File: src/rtl/speck_frame_tx.sv
// Frame serializer ahead of the UART transmitter: sends optional header, block bytes MSB-first and
// an optional XOR checksum, one byte per transmitter busy cycle, re-issuing a byte if busy never rises.
module speck_frame_tx #(
  parameter int         BLOCK_BYTES = 8,
  parameter int         HEADER_EN   = 1,
  parameter logic [7:0] HEADER_BYTE = 8'hA5,
  parameter int         CKSUM_EN    = 1,
  parameter int         ACK_TIMEOUT = 15
) (
  input  logic                     clk,
  input  logic                     rst,
  input  logic [BLOCK_BYTES*8-1:0] blk_in,
  input  logic                     blk_valid,
  output logic                     blk_ready,
  output logic [7:0]               tx_data,
  output logic                     tx_valid,
  input  logic                     tx_busy,
  output logic                     active,
  output logic                     frame_done,
  output logic                     retry
);

  localparam int FRAME_LEN = HEADER_EN + BLOCK_BYTES + CKSUM_EN;
  localparam int CNT_W     = $clog2(FRAME_LEN + 1);
  localparam int WD_W      = $clog2(ACK_TIMEOUT + 1);
  localparam logic [CNT_W-1:0] LAST_IDX = CNT_W'(FRAME_LEN - 1);
  localparam logic [WD_W-1:0]  WD_LAST  = WD_W'(ACK_TIMEOUT - 1);

  typedef enum logic [2:0] {
    IDLE,
    ISSUE,
    WAIT_ACK,
    WAIT_DONE,
    FINISH
  } state_t;

  state_t                   state_q, state_d;
  logic [BLOCK_BYTES*8-1:0] blk_q, blk_d;
  logic [7:0]               cksum_q, cksum_d;
  logic [CNT_W-1:0]         idx_q, idx_d;
  logic [WD_W-1:0]          wdog_q, wdog_d;
  logic [7:0]               tx_data_q, tx_data_d;
  logic [7:0]               blk_xor;
  logic [7:0]               cur_byte;

  always_comb begin
    blk_xor = '0;
    for (int i = 0; i < BLOCK_BYTES; i++) begin
      blk_xor = blk_xor ^ blk_in[i*8 +: 8];
    end
  end

  // Byte index maps to header, then block bytes MSB-first, with the checksum as the fall-through.
  always_comb begin
    cur_byte = cksum_q;
    if (HEADER_EN != 0 && idx_q == '0) begin
      cur_byte = HEADER_BYTE;
    end
    for (int i = 0; i < BLOCK_BYTES; i++) begin
      if (idx_q == CNT_W'(i + HEADER_EN)) begin
        cur_byte = blk_q[(BLOCK_BYTES-1-i)*8 +: 8];
      end
    end
  end

  always_comb begin
    state_d    = state_q;
    blk_d      = blk_q;
    cksum_d    = cksum_q;
    idx_d      = idx_q;
    wdog_d     = wdog_q;
    tx_data_d  = tx_data_q;
    blk_ready  = 1'b0;
    tx_valid   = 1'b0;
    retry      = 1'b0;
    frame_done = 1'b0;
    active     = (state_q != IDLE);
    tx_data    = tx_data_q;
    unique case (state_q)
      IDLE: begin
        blk_ready = 1'b1;
        if (blk_valid) begin
          blk_d   = blk_in;
          cksum_d = blk_xor;
          idx_d   = '0;
          state_d = ISSUE;
        end
      end
      ISSUE: begin
        tx_valid  = 1'b1;
        tx_data   = cur_byte;
        tx_data_d = cur_byte;
        wdog_d    = '0;
        state_d   = WAIT_ACK;
      end
      WAIT_ACK: begin
        if (tx_busy) begin
          state_d = WAIT_DONE;
        end else if (wdog_q == WD_LAST) begin
          retry   = 1'b1;
          state_d = ISSUE;
        end else begin
          wdog_d = wdog_q + 1'b1;
        end
      end
      WAIT_DONE: begin
        if (!tx_busy) begin
          if (idx_q == LAST_IDX) begin
            state_d = FINISH;
          end else begin
            idx_d   = idx_q + 1'b1;
            state_d = ISSUE;
          end
        end
      end
      FINISH: begin
        frame_done = 1'b1;
        state_d    = IDLE;
      end
      default: state_d = IDLE;
    endcase
  end

  always_ff @(posedge clk or posedge rst) begin
    if (rst) begin
      state_q   <= IDLE;
      blk_q     <= '0;
      cksum_q   <= '0;
      idx_q     <= '0;
      wdog_q    <= '0;
      tx_data_q <= '0;
    end else begin
      state_q   <= state_d;
      blk_q     <= blk_d;
      cksum_q   <= cksum_d;
      idx_q     <= idx_d;
      wdog_q    <= wdog_d;
      tx_data_q <= tx_data_d;
    end
  end

endmodule
File: config.mk
export PLATFORM = ihp-sg13g2
export DESIGN_NAME = speck_frame_tx
export DESIGN_NICKNAME = d
export VERILOG_FILES = /design/src/rtl/speck_frame_tx.sv
export SDC_FILE = /design/constraint.sdc
export NUM_CORES = 1
export LEC_CHECK = 0
export ABC_AREA = 1
export BUFFER_PORTS_ARGS = -buffer_cell sg13g2_buf_2
export CORE_MARGIN = 20
export CORE_UTILIZATION = 45
export CTS_BUF_LIST = sg13g2_buf_4 sg13g2_buf_8 sg13g2_buf_16
export DETAILED_ROUTE_END_ITERATION = 10
export GPL_TIMING_DRIVEN = 0
export PLACE_DENSITY = 0.66
export SLEW_MARGIN = 20
export SYNTH_ARGS = -nofsm -noshare
export SYNTH_HDL_FRONTEND = slang
export SYNTH_SLANG_ARGS = --single-unit
File: constraint.sdc
create_clock -name clk -period 2.9 [get_ports clk]
set_input_delay 0.58 -clock clk [delete_from_list [all_inputs] [get_ports clk]]
set_output_delay 0.58 -clock clk [all_outputs]
set_load 0.03 [all_outputs]
After elaboration in Yosys (flattened, before gate mapping):

Cells that the tools add are included.

* register bits after elaboration: 91
* bits of input ports: 68
* output and inout bits: 13
* logic and storage cells: 73

* $add $sub $neg: 2
* equal/unequal tests: 20
* mux-type cells: 29
* bitwise gates (word level): 7
* reductions and logical operators: 9

Operator list (count)
* $mux 8: 10
* $xor 8x8->8: 7
* $mux 4: 5
* $eq 4x3->1 const B: 4
* $pmux 4 s2: 2
* $mux 3: 5
* $eq 4x4->1 const B: 3
* $pmux 3 s4: 1
* $ne 2x2->1 const B: 5
* $add 4x1->4 const B: 2
* $eq 4x2->1 const B: 2
* $eq 3x2->1 const B: 2
* $mux 1: 6
* $reduce_and 3->1: 2
* $eq 4x1->1 const B: 1
* $logic_not 4->1: 1
* $reduce_and 4->1: 1
* $reduce_bool 2->1: 2
* $eq 3x1->1 const B: 1
* $eq 3x3->1 const B: 1
* $logic_not 3->1: 1
* $ne 3x3->1 const B: 1
* $reduce_bool 3->1: 1
* $reduce_and 2->1: 1

Longest topological paths before layout:

Gate-level depths: netlist of the first run.

* depth in word-level cells: 11
* depth in mapped cells: 15
* gate-level depth less buffers: 14

Worst setup path after synthesis of the first run:

Ideal clock, no wire load.

* kind: register to output
* start: register idx_q[0]
* end: output port tx_data[4]
* arrival time: 1.076 ns
* data required time: 2.320 ns
* path slack: 1.244 ns
* stages on the path, launching flop included: 13
* buffers on the path: 3
* cell sequence: dfrbpq_1 > buf_16 > inv_4 > nor2_2 > nor2b_2 > buf_8 > buf_4 > a21oi_1 > nand2_2 > nand2_2 > nand2_2 > nand2_2 > a21oi_2

* cells in the longest elaborated chain, start to end: 11
* elaborated cells between the ends (all ways): 19
* those cells by class: 8 x eq/ne; 10 x mux; 1 x reduce/logical

Ends and longest elaborated chain
* start, declared: RTL line 40 `logic [CNT_W-1:0] idx_q, idx_d;`
* start signal, assigned: RTL line 136 `idx_q <= idx_d;`
* $logic_not 4->1: RTL line 56 `if (HEADER_EN != 0 && idx_q == '0) begin`
* $mux 8: RTL line 56
* $mux 8 (7 in series): RTL line 60 `if (idx_q == CNT_W'(i + HEADER_EN)) begin`
* $mux 8 *: RTL line 60
* $mux 8 *
* end, declared: RTL line 15 `output logic [7:0] tx_data,`

Mark *: on every way between the ends. The rest lies on a longest branch, timed or not.

Worst setup path in the final report of the first run:

* start: register idx_q[2]
* end: output port tx_data[5]

The elaborated chain is that of the path after synthesis.

==> results of run 1 <==
layout by cell type (no fill, tap or decap), types with 7 or more instances in the layout:
master,count
nand2_1,40
xor2_1,8
buf_1,43
buf_8,7
nand2_2,52
xnor2_1,48
buf_16,17
a21oi_2,11
buf_2,88
mux2_1,28
nor2_1,48
o21ai_1,32
dfrbpq_1,91
nand2b_1,8
a21oi_1,81
inv_1,58
worst max-delay path: stages, from the launching register on:
cell	delay, ns
dfrbpq_1	0.25
nand2_2	0.11
nor3_2	0.31
buf_8	0.17
buf_1	0.24
nand2_2	0.08
nand2_1	0.08
nand2_2	0.06
nand2_2	0.03
nand2_2	0.05
nand2_2	0.04
nand2_2	0.05
a21oi_2	0.07
buf_2	0.13
worst min-delay path by stage:
stage | from | to | slack [ns] | depth (start not counted)
final | blk_q[59] | blk_q[59] | 0.28 | 2
after global routing | blk_q[59] | blk_q[59] | 0.30 | 2
after CTS | blk_q[59] | blk_q[59] | 0.28 | 2
after detailed placement | blk_q[59] | blk_q[59] | 0.27 | 2
after global placement | blk_q[59] | blk_q[59] | 0.27 | 2
after floorplan | blk_q[57] | blk_q[57] | 0.26 | 2
routing by layer:
layer	part of all wire (%)	GRT usage (%)	routed length (um)	vias to the layer above
Metal1	-	-	-	2150
Metal2	51	20.55	10220	1826
Metal3	45	13.65	9109	73
Metal4	4.0	0.06719	796	0
Metal5	0	0	0	-
flip-flops by register name, indices dropped and copies added, names as in the netlist:
name       flops
blk_q         64
state_q        3
idx_q          4
wdog_q         4
tx_data_q      8
cksum_q        8
cell families after synthesis:
logic type,after synthesis
simple gates,173
compound gates,124
mux,28
flops,91
buf+inv,89
xor+xnor,56
final cells by class:
cell class,instances,area [sq um],share of cell area [%]
Multi-Input combinational cell,381,4081,36.84
Buffer,26,375.6,3.391
Clock buffer,17,749.3,6.766
Clock inverter,5,27.22,0.2457
Timing Repair Buffer,117,994.3,8.978
Inverter,63,390.1,3.522
Sequential cell,91,4458,40.25
stage by stage:
step                      util [%]  hold WS [ns]  setup slack (ns)
after floorplan                  -        0.2648            0.5406
after global placement       49.97        0.2731           -0.1561
after detailed placement     51.31        0.2747            0.6768
after CTS                    55.17        0.2826            0.3483
after global routing         55.17        0.2969            0.1993
final                        55.17        0.2844            0.3709
report_power, final:
part	internal, mW	switching, mW	total [mW]
logic	0.761	1.06	1.82
clock network	0.830	0.388	1.22
registers	2.46	0.153	2.61
total	4.05	1.60	5.65
==> results.md, run 1 <==
- Run status: finished with violations
- Failing checks: fanout limit
- Initial Util: 46.35%
- Die height: 183.8 um
- Num CTS Buffers: 17
- Top post-synthesis cells by count: 91 x dfrbpq_1, 81 x a21oi_1, 53 x inv_1, 52 x nand2_2
- Area Growth Syn to Fin: 19.03%
- Antenna-violating nets left: 0
- Min-delay worst type: flop to flop
- Reg2reg setup slack: 1.25 ns
- Tapcells: 0
- Post-Layout Inst Area: 11,080 sq um
- Reg2reg end: tx_data_q[5]
- Ys Warns: 1
- Crit end category: output pin
- Netlist Area Pre-Place: 9304 sq um
- Worst setup path start: idx_q[2]
- Leak: roughly 640 nW
- Final Cycle Share: between 80% and 90%
- Root buffer cell: buf_8
- Count leader, synth: dfrbpq_1
- Total negative slack: 0 ns
- Critical path destination: tx_data[5]
- Vias per inst: 5.784
- Worst reg2reg path depth: 12
- Yosys reg bits: 91
- Yosys cell types: 31
- Net Count, Synth: 629
- Post-synthesis simple-gate area fraction: 16.93%
- Rel. slew slack: 85.44%
- Cells resized by post-CTS repair: 0
- PortBufs: 80
- Max-fanout violation count: 1
- FILL cells: about 1,100
- Worst-path clk slew: 0.03 ns
- Fraction of layout cells with a size suffix above 1: ~29%
- First-pass GRT wire length: approximately 31 mm
- Power density over the cells: 509.9 nW/um^2
- WP data arrival: slightly below 2 ns
- Unrepaired setup endpoints after global routing: no
- Top-Level Pins: 81
- Htree depth: 4
- Mean Syn Cell Area: 16.59 sq um
- Req. time, crit path: approximately 2.3 ns
- 1st-iter DRT viols: 185
- Largest net degree at the start of global routing: 17
- Clock Tree Buf Depth: 2
- WL/cell: about 29 um
- DR DRC count: 0
- Final Hold Viols: 0
- Fin nets: 765
- XOR/XNOR Fraction of Synth Area: 8.736%
- Achievable Freq: 0.3954 GHz
- Top_reg_cell synth: dfrbpq_1
- Core area: 20,070 sq um
- DIE AREA: 33,780 sq um
- DRT Pass-1 Iters: 4
- Mux share of post-synthesis cell area: 5.460%
- Initial antenna violation count: 0
- HPWL Detailed: 16.25 mm
- Crit Path Max Fanout: 8
- Dpl cells: 678
- Pwr Total: 5.647 mW
- Die width: 183.8 um
- Max VDD drop: 6.732 mV
- Vias: 4,049
- Fin cells: 700
- Final Critical Period: 2.529 ns
- Main combinational cell family by area after synthesis: simple AND/OR/NAND/NOR gates
- Ranking of synthesized cells by area: dfrbpq_1 48%, a21oi_1 7.9%, xnor2_1 7.5%
- Row count: 37
- Wirelength, routed: 20.12 mm
- Mapped Cells: 561
- Clk_skew: between 0.002 and 0.0025 ns
- Compound-Gate Fraction of Synth Area: 12.73%
- WS Path Type: flop to output pin
- Cell area after placement: 10,300 sq um
- N_diodes: 0
- Clock Latency Late Sink: just under 0.3 ns
- Slew Viols, Final: 0
- Top cell type's share of synthesized area: 47.91%
- # Max-Cap Violations: 0
- CP Launch Type: flop
- Synth area leader: dfrbpq_1
- Sequential area share after synthesis: between 40 and 50%
- CTS Hold Bufs: 0
- Tightest Pin Transition: 0.3650 ns
- CTS tree: built
- Total gr overflow: 0
- GRT Overall Usage: 8.367%
- Reg2reg start: idx_q[2]
- Vias in the first global route: 4,410
- Setup bufs post-CTS: 0
- Clock Sinks: 91
- Endpoints failing setup: 0
- RD Place Congestion: 0.5422
Note: power is estimated with default switching activity, not from simulation.
==> run 2: changes to the inputs <==
--- a/config.mk
+++ b/config.mk
@@ -6,7 +6,7 @@
 export NUM_CORES = 1
 export LEC_CHECK = 0
 export ABC_AREA = 1
-export BUFFER_PORTS_ARGS = -buffer_cell sg13g2_buf_2
+export BUFFER_PORTS_ARGS = -buffer_cell sg13g2_buf_1
 export CORE_MARGIN = 20
 export CORE_UTILIZATION = 45
 export CTS_BUF_LIST = sg13g2_buf_4 sg13g2_buf_8 sg13g2_buf_16
==> results.md, run 2 (same netlist as run 1, synthesis figures left out) <==
- Run status: finished with violations (unchanged)
- Failing checks: fanout limit (unchanged)
- Most common cell on crit path: nand2_2 (unchanged)
- Worst Setup Slack, final: 0.3509 ns (was 0.3709 ns)
- Initial antenna violation count: 0 (unchanged)
- # Max-Cap Violations: 0 (unchanged)
- Placement Setup Slack: 0.6467 ns (was 0.6768 ns)
- Power density over the cells: 513.7 nW/um^2 (was 509.9 nW/um^2)
- First-pass GRT wire length: 30.82 mm (was 31.01 mm)
- Crit Path Max Fanout: 8 (unchanged)
- CTS Hold Bufs: 0 (unchanged)
- Clock Tree Buf Depth: 2 (unchanged)
- Final Cycle Share: 87.90% (was 87.21%)
- Achievable Freq: 0.3923 GHz (was 0.3954 GHz)
- Vias per inst: 5.849 (was 5.784)
- Metal4 GRT Util: 0.2016% (was 0.06719%)
- Tightest Pin Transition: 0.3769 ns (was 0.3650 ns)
- Antenna-violating nets left: 0 (unchanged)
- Die height: 183.8 um (unchanged)
- Root buffer cell: buf_8 (unchanged)
- WP buf/inv: 3 (unchanged)
- DRT Pass-1 Iters: 4 (unchanged)
- Clock Sinks: 91 (unchanged)
- Vias in the first global route: 4,369 (was 4,410)
- Unrepaired setup endpoints after global routing: no (unchanged)
- Total negative slack: 0 ns (unchanged)
- CP Launch Type: flop (unchanged)
- Fraction of layout cells with a size suffix above 1: 17.55% (was 29.00%)
- DIE AREA: 33,780 sq um (unchanged)
- Biggest register: blk_q (unchanged)
- Max VDD drop: 6.751 mV (was 6.732 mV)
- 1st-iter DRT viols: 182 (was 185)
- Critical path's slowest cell: nor3_2 (unchanged)
- PortBufs: 80 (unchanged)
- Die width: 183.8 um (unchanged)
- Core area: 20,070 sq um (unchanged)
- Top Usage Layer GRT: Metal2 (unchanged)
- WL/cell: 28.95 um (was 28.74 um)
- Most frequent cells in the layout: 124 x buf_1, 91 x dfrbpq_1, 81 x a21oi_1, 58 x inv_1, 52 x nand2_2 (was 91 x dfrbpq_1, 88 x buf_2, 81 x a21oi_1, 58 x inv_1, 52 x nand2_2)
- Endpoints failing setup: 0 (unchanged)
- CTS tree: built (unchanged)
- Vias: 4,100 (was 4,049)
- Regs by FF count: blk_q (64), cksum_q (8), tx_data_q (8) (unchanged)
- Commonest non-fill, non-tap cell in the layout: buf_1 (was dfrbpq_1)
- Clk_skew: 0.002445 ns (was 0.002453 ns)
- CP Cell Sequence: nand2_2, nor3_2, buf_8, buf_1, nand2_2, nand2_1, nand2_2, nand2_2, nand2_2, nand2_2, nand2_2, a21oi_2, buf_1 (was nand2_2, nor3_2, buf_8, buf_1, nand2_2, nand2_1, nand2_2, nand2_2, nand2_2, nand2_2, nand2_2, a21oi_2, buf_2)
- Metal2 GRT Util: 21.59% (was 20.55%)
- Final Hold Viols: 0 (unchanged)
- Final hold slack: 0.2835 ns (was 0.2844 ns)
- HPWL Detailed: 16.61 mm (was 16.25 mm)
- Cell area after placement: 10,160 sq um (was 10,300 sq um)
- Total gr overflow: 0 (unchanged)
- Crit end category: output pin (unchanged)
- Largest stage delay, worst path: 0.32 ns (was 0.31 ns)
- Cell family with most CP delay: simple AND/OR/NAND/NOR gates (unchanged)
- RD Place Congestion: 0.5420 (was 0.5422)
- Rel. slew slack: 84.97% (was 85.44%)
- Req. time, crit path: 2.32 ns (about the same)
- WP data arrival: 1.97 ns (was 1.95 ns)
- Initial Util: 46.35% (unchanged)
- Post-Layout Inst Area: 10,940 sq um (was 11,080 sq um)
- GRT Overall Usage: 8.417% (was 8.367%)
- Cells resized by post-CTS repair: 0 (unchanged)
- Fin nets: 766 (was 765)
- Htree depth: 4 (unchanged)
- Setup bufs post-CTS: 0 (unchanged)
- Slew Viols, Final: 0 (unchanged)
- Max reg flops: 64 (unchanged)
- Pwr Total: 5.618 mW (was 5.647 mW)
- DR DRC count: 0 (unchanged)
- Largest net degree at the start of global routing: 17 (unchanged)
- Area Growth Syn to Fin: 17.55% (was 19.03%)
- N_diodes: 0 (unchanged)
- Num CTS Buffers: 17 (unchanged)
- WS Path Type: flop to output pin (unchanged)
- Max-fanout violation count: 1 (unchanged)
- Leak: 637.1 nW (was 639.9 nW)
- Worst-path clk slew: 0.03 ns (about the same)
- Wirelength, routed: 20.29 mm (was 20.12 mm)
- Tapcells: 0 (unchanged)
- Final Critical Period: 2.549 ns (was 2.529 ns)
- Top-Level Pins: 81 (unchanged)
- Row count: 37 (unchanged)
- Clock Latency Late Sink: 0.30 ns (was 0.29 ns)
- Global routing usage on Metal3: 12.92% (was 13.65%)
- Min-delay worst type: flop to flop (unchanged)
-- run 2: changes by cell type in the layout (fill, tap and decap cells not counted), sizes merged --
cell | previous run | this run
buf | 160 | 161
-- run 2: final cells by class --
type / count / area (sq um)
Buffer: 26 / 375.6
Clock buffer: 17 / 749.3
Clock inverter: 5 / 27.22
Fill cell: 1149 / 9136
Inverter: 63 / 390.1
Multi-Input combinational cell: 381 / 4081
Sequential cell: 91 / 4458
Timing Repair Buffer: 118 / 856.4
-- run 2: worst min-delay path: stages (launching register included) --
cell and delay [ns]:
dfrbpq_1 0.17, inv_2 0.03, a21oi_1 0.05
-- run 2: per-stage QoR --
| stage | utilization (%) | std cells |
|---|---|---|
| floorplan | - | 561 |
| global placement | 49.25 | 641 |
| detailed placement | 50.62 | 679 |
| CTS | 54.49 | 701 |
| global route | 54.49 | 701 |
| finish | 54.49 | 701 |
-- run 2: power by group --
part           switching, mW  total (mW)  internal, mW
clock                  0.384        1.21         0.830
combinational           1.06        1.79         0.728
sequential             0.159        2.62          2.46
total                   1.60        5.62          4.02
-- run 2: routing by layer --
metal,routed length (um),vias to the layer above,share of wire [%]
Metal2,10490,1842,52
Metal3,8960,101,44
Metal1,-,2157,-
Metal4,838,0,4.1
Metal5,0,-,0
-- run 2: final timing paths --
| kind | start | to | slack, ns | cells after the start |
|---|---|---|---|---|
| max in group asynchronous | rst | blk_q[53] | 1.55 | 5 |
| worst min-delay path | blk_q[59] | blk_q[59] | 0.28 | 2 |
| worst min register to register | blk_q[59] | blk_q[59] | 0.28 | 2 |
| min in group asynchronous | rst | idx_q[1] | 0.74 | 3 |
| worst max-delay path | idx_q[2] | tx_data[5] | 0.35 | 13 |
| worst max register to register | idx_q[2] | tx_data_q[5] | 1.26 | 12 |
==> run 3: changes to the inputs <==
--- a/config.mk
+++ b/config.mk
@@ -12,6 +12,7 @@
 export CTS_BUF_LIST = sg13g2_buf_4 sg13g2_buf_8 sg13g2_buf_16
 export DETAILED_ROUTE_END_ITERATION = 10
 export GPL_TIMING_DRIVEN = 0
+export MAX_ROUTING_LAYER = Metal4
 export PLACE_DENSITY = 0.66
 export SLEW_MARGIN = 20
 export SYNTH_ARGS = -nofsm -noshare
==> results.md, run 3 (same netlist as run 1, synthesis figures left out) <==
- Metal2 GRT Util: 21.43% (was 21.59%)
- HPWL Detailed: 16.61 mm (unchanged)
- Tapcells: 0 (unchanged)
- Num CTS Buffers: 17 (unchanged)
- Root buffer cell: buf_8 (unchanged)
- Vias in the first global route: 4,411 (was 4,369)
- Critical path destination: tx_data[5] (unchanged)
- 1st-iter DRT viols: 174 (was 182)
- Failing checks: fanout limit (unchanged)
- WP data arrival: 1.97 ns (about the same)
- Setup bufs post-CTS: 0 (unchanged)
- CP Launch Type: flop (unchanged)
- N_diodes: 0 (unchanged)
- # Max-Cap Violations: 0 (unchanged)
- Cells resized by post-CTS repair: 0 (unchanged)
- DIE AREA: 33,780 sq um (unchanged)
- CTS tree: built (unchanged)
- Reg2reg start: idx_q[2] (unchanged)
- Top Usage Layer GRT: Metal2 (unchanged)
- Metal4 GRT Util: 0.2016% (unchanged)
- WL/cell: 29.05 um (was 28.95 um)
- WS Path Type: flop to output pin (unchanged)
- Clock Sinks: 91 (unchanged)
- Wirelength, routed: 20.37 mm (was 20.29 mm)
- Run status: finished with violations (unchanged)
- Slew Viols, Final: 0 (unchanged)
- Vias: 4,098 (was 4,100)
- Metal3 WL: 9.025 mm (was 8.960 mm)
- Biggest register: blk_q (unchanged)
- Global routing usage on Metal3: 12.99% (was 12.92%)
- Total gr overflow: 0 (unchanged)
- CTS Hold Bufs: 0 (unchanged)
- Commonest non-fill, non-tap cell in the layout: buf_1 (unchanged)
- Metal4 WL: 737 um (was 838 um)
- Htree depth: 4 (unchanged)
- Endpoints failing setup: 0 (unchanged)
- Tightest Pin Transition: 0.3992 ns (was 0.3769 ns)
- Regs by FF count: blk_q (64), cksum_q (8), tx_data_q (8) (unchanged)
- Crit end category: output pin (unchanged)
- Final Cycle Share: 87.89% (was 87.90%)
- Reg2reg setup slack: 1.26 ns (about the same)
- Vias per inst: 5.846 (was 5.849)
- Leak: 637.1 nW (unchanged)
- First-pass GRT wire length: 30.86 mm (was 30.82 mm)
- Fraction of layout cells with a size suffix above 1: 17.55% (unchanged)
- Pwr Total: 5.620 mW (was 5.618 mW)
- Clock Latency Late Sink: 0.30 ns (about the same)
- Fin nets: 766 (unchanged)
- Worst reg2reg path depth: 12 (unchanged)
- Final Hold Viols: 0 (unchanged)
- Antenna-violating nets left: 0 (unchanged)
- Worst setup path start: idx_q[2] (unchanged)
- Initial antenna violation count: 0 (unchanged)
- Req. time, crit path: 2.32 ns (about the same)
- Power density over the cells: 513.9 nW/um^2 (was 513.7 nW/um^2)
- Rel. slew slack: 84.08% (was 84.97%)
- Row count: 37 (unchanged)
- Achievable Freq: 0.3923 GHz (about the same)
- Crit Path Max Fanout: 8 (unchanged)
- Max VDD drop: 6.729 mV (was 6.751 mV)
- Clock Tree Buf Depth: 2 (unchanged)
- Worst-path clk slew: 0.03 ns (about the same)
- Reg2reg end: tx_data_q[5] (unchanged)
- Fin cells: 701 (unchanged)
- Dpl cells: 679 (unchanged)
- Max reg flops: 64 (unchanged)
- Final Critical Period: 2.549 ns (about the same)
- Initial Util: 46.35% (unchanged)
- Unrepaired setup endpoints after global routing: no (unchanged)
- RD Place Congestion: 0.6740 (was 0.5420)
- Area Growth Syn to Fin: 17.55% (unchanged)
- Core area: 20,070 sq um (unchanged)
- Metal2 wire length: 10.60 mm (was 10.49 mm)
- Max-fanout violation count: 1 (unchanged)
- FILL cells: 1,149 (unchanged)
- Min-delay worst type: flop to flop (unchanged)
- Largest net degree at the start of global routing: 17 (unchanged)
- Clk_skew: 0.002866 ns (was 0.002445 ns)
- DRT Pass-1 Iters: 4 (unchanged)
- Die height: 183.8 um (unchanged)
- PortBufs: 80 (unchanged)
- Top-Level Pins: 81 (unchanged)
- DR DRC count: 0 (unchanged)
- Most frequent cells in the layout: 124 x buf_1, 91 x dfrbpq_1, 81 x a21oi_1, 58 x inv_1, 52 x nand2_2 (unchanged)
- GRT Overall Usage: 11.68% (was 8.417%)
- Die width: 183.8 um (unchanged)
## run 3: cell counts in the layout (fill, tap and decap cells not counted)
Identical to the previous run, type by type.
## run 3: cell type report
| type | instances | area, sq um | area share [%] |
|---|---|---|---|
| timing repair buffer | 118 | 856.4 | 7.830 |
| buffer | 26 | 375.6 | 3.434 |
| sequential | 91 | 4458 | 40.76 |
| clock buffer | 17 | 749.3 | 6.851 |
| clock inverter | 5 | 27.22 | 0.2488 |
| multi-input combinational | 381 | 4081 | 37.31 |
| inverter | 63 | 390.1 | 3.567 |
## run 3: worst min-delay path by stage
stage              start         to  slack [ns]  cells past startpoint
3_3_place_gp   blk_q[57]  blk_q[57]        0.27                      2
3_5_place_dp   blk_q[59]  blk_q[59]        0.28                      2
2_1_floorplan  blk_q[57]  blk_q[57]        0.26                      2
5_1_grt        blk_q[43]  blk_q[43]        0.30                      2
6_report       blk_q[59]  blk_q[59]        0.28                      2
4_1_cts        blk_q[59]  blk_q[59]        0.28                      2
## run 3: layer usage
layer   part of all wire (%)  vias up
Metal4                   3.6        0
Metal2                    52     1839
Metal3                    44      107
Metal5                     0        -
Metal1                     -     2152
## run 3: stage by stage
step / util (%) / worst slack, ns / setup TNS (ns) / area (sq um) / hold slack [ns]
2_1_floorplan: - / 0.5406 / 0 / 9304 / 0.2648
3_3_place_gp: 49.25 / -0.1451 / -11.45 / 9885 / 0.2722
3_5_place_dp: 50.62 / 0.6467 / 0 / 10160 / 0.2768
4_1_cts: 54.49 / 0.3107 / 0 / 10940 / 0.2846
5_1_grt: 54.49 / 0.1898 / 0 / 10940 / 0.3028
6_report: 54.49 / 0.3511 / 0 / 10940 / 0.2819
## run 3: where the power goes
part / internal [mW] / switching [mW]
Clock: 0.830 / 0.384
Sequential: 2.46 / 0.159
Combinational: 0.728 / 1.06
Total: 4.02 / 1.60
## run 3: worst max-delay path: stages (launching register included)
cell	delay [ns]
dfrbpq_1	0.24
nand2_2	0.11
nor3_2	0.31
buf_8	0.17
buf_1	0.23
nand2_2	0.08
nand2_1	0.08
nand2_2	0.06
nand2_2	0.04
nand2_2	0.05
nand2_2	0.04
nand2_2	0.05
a21oi_2	0.07
buf_1	0.16
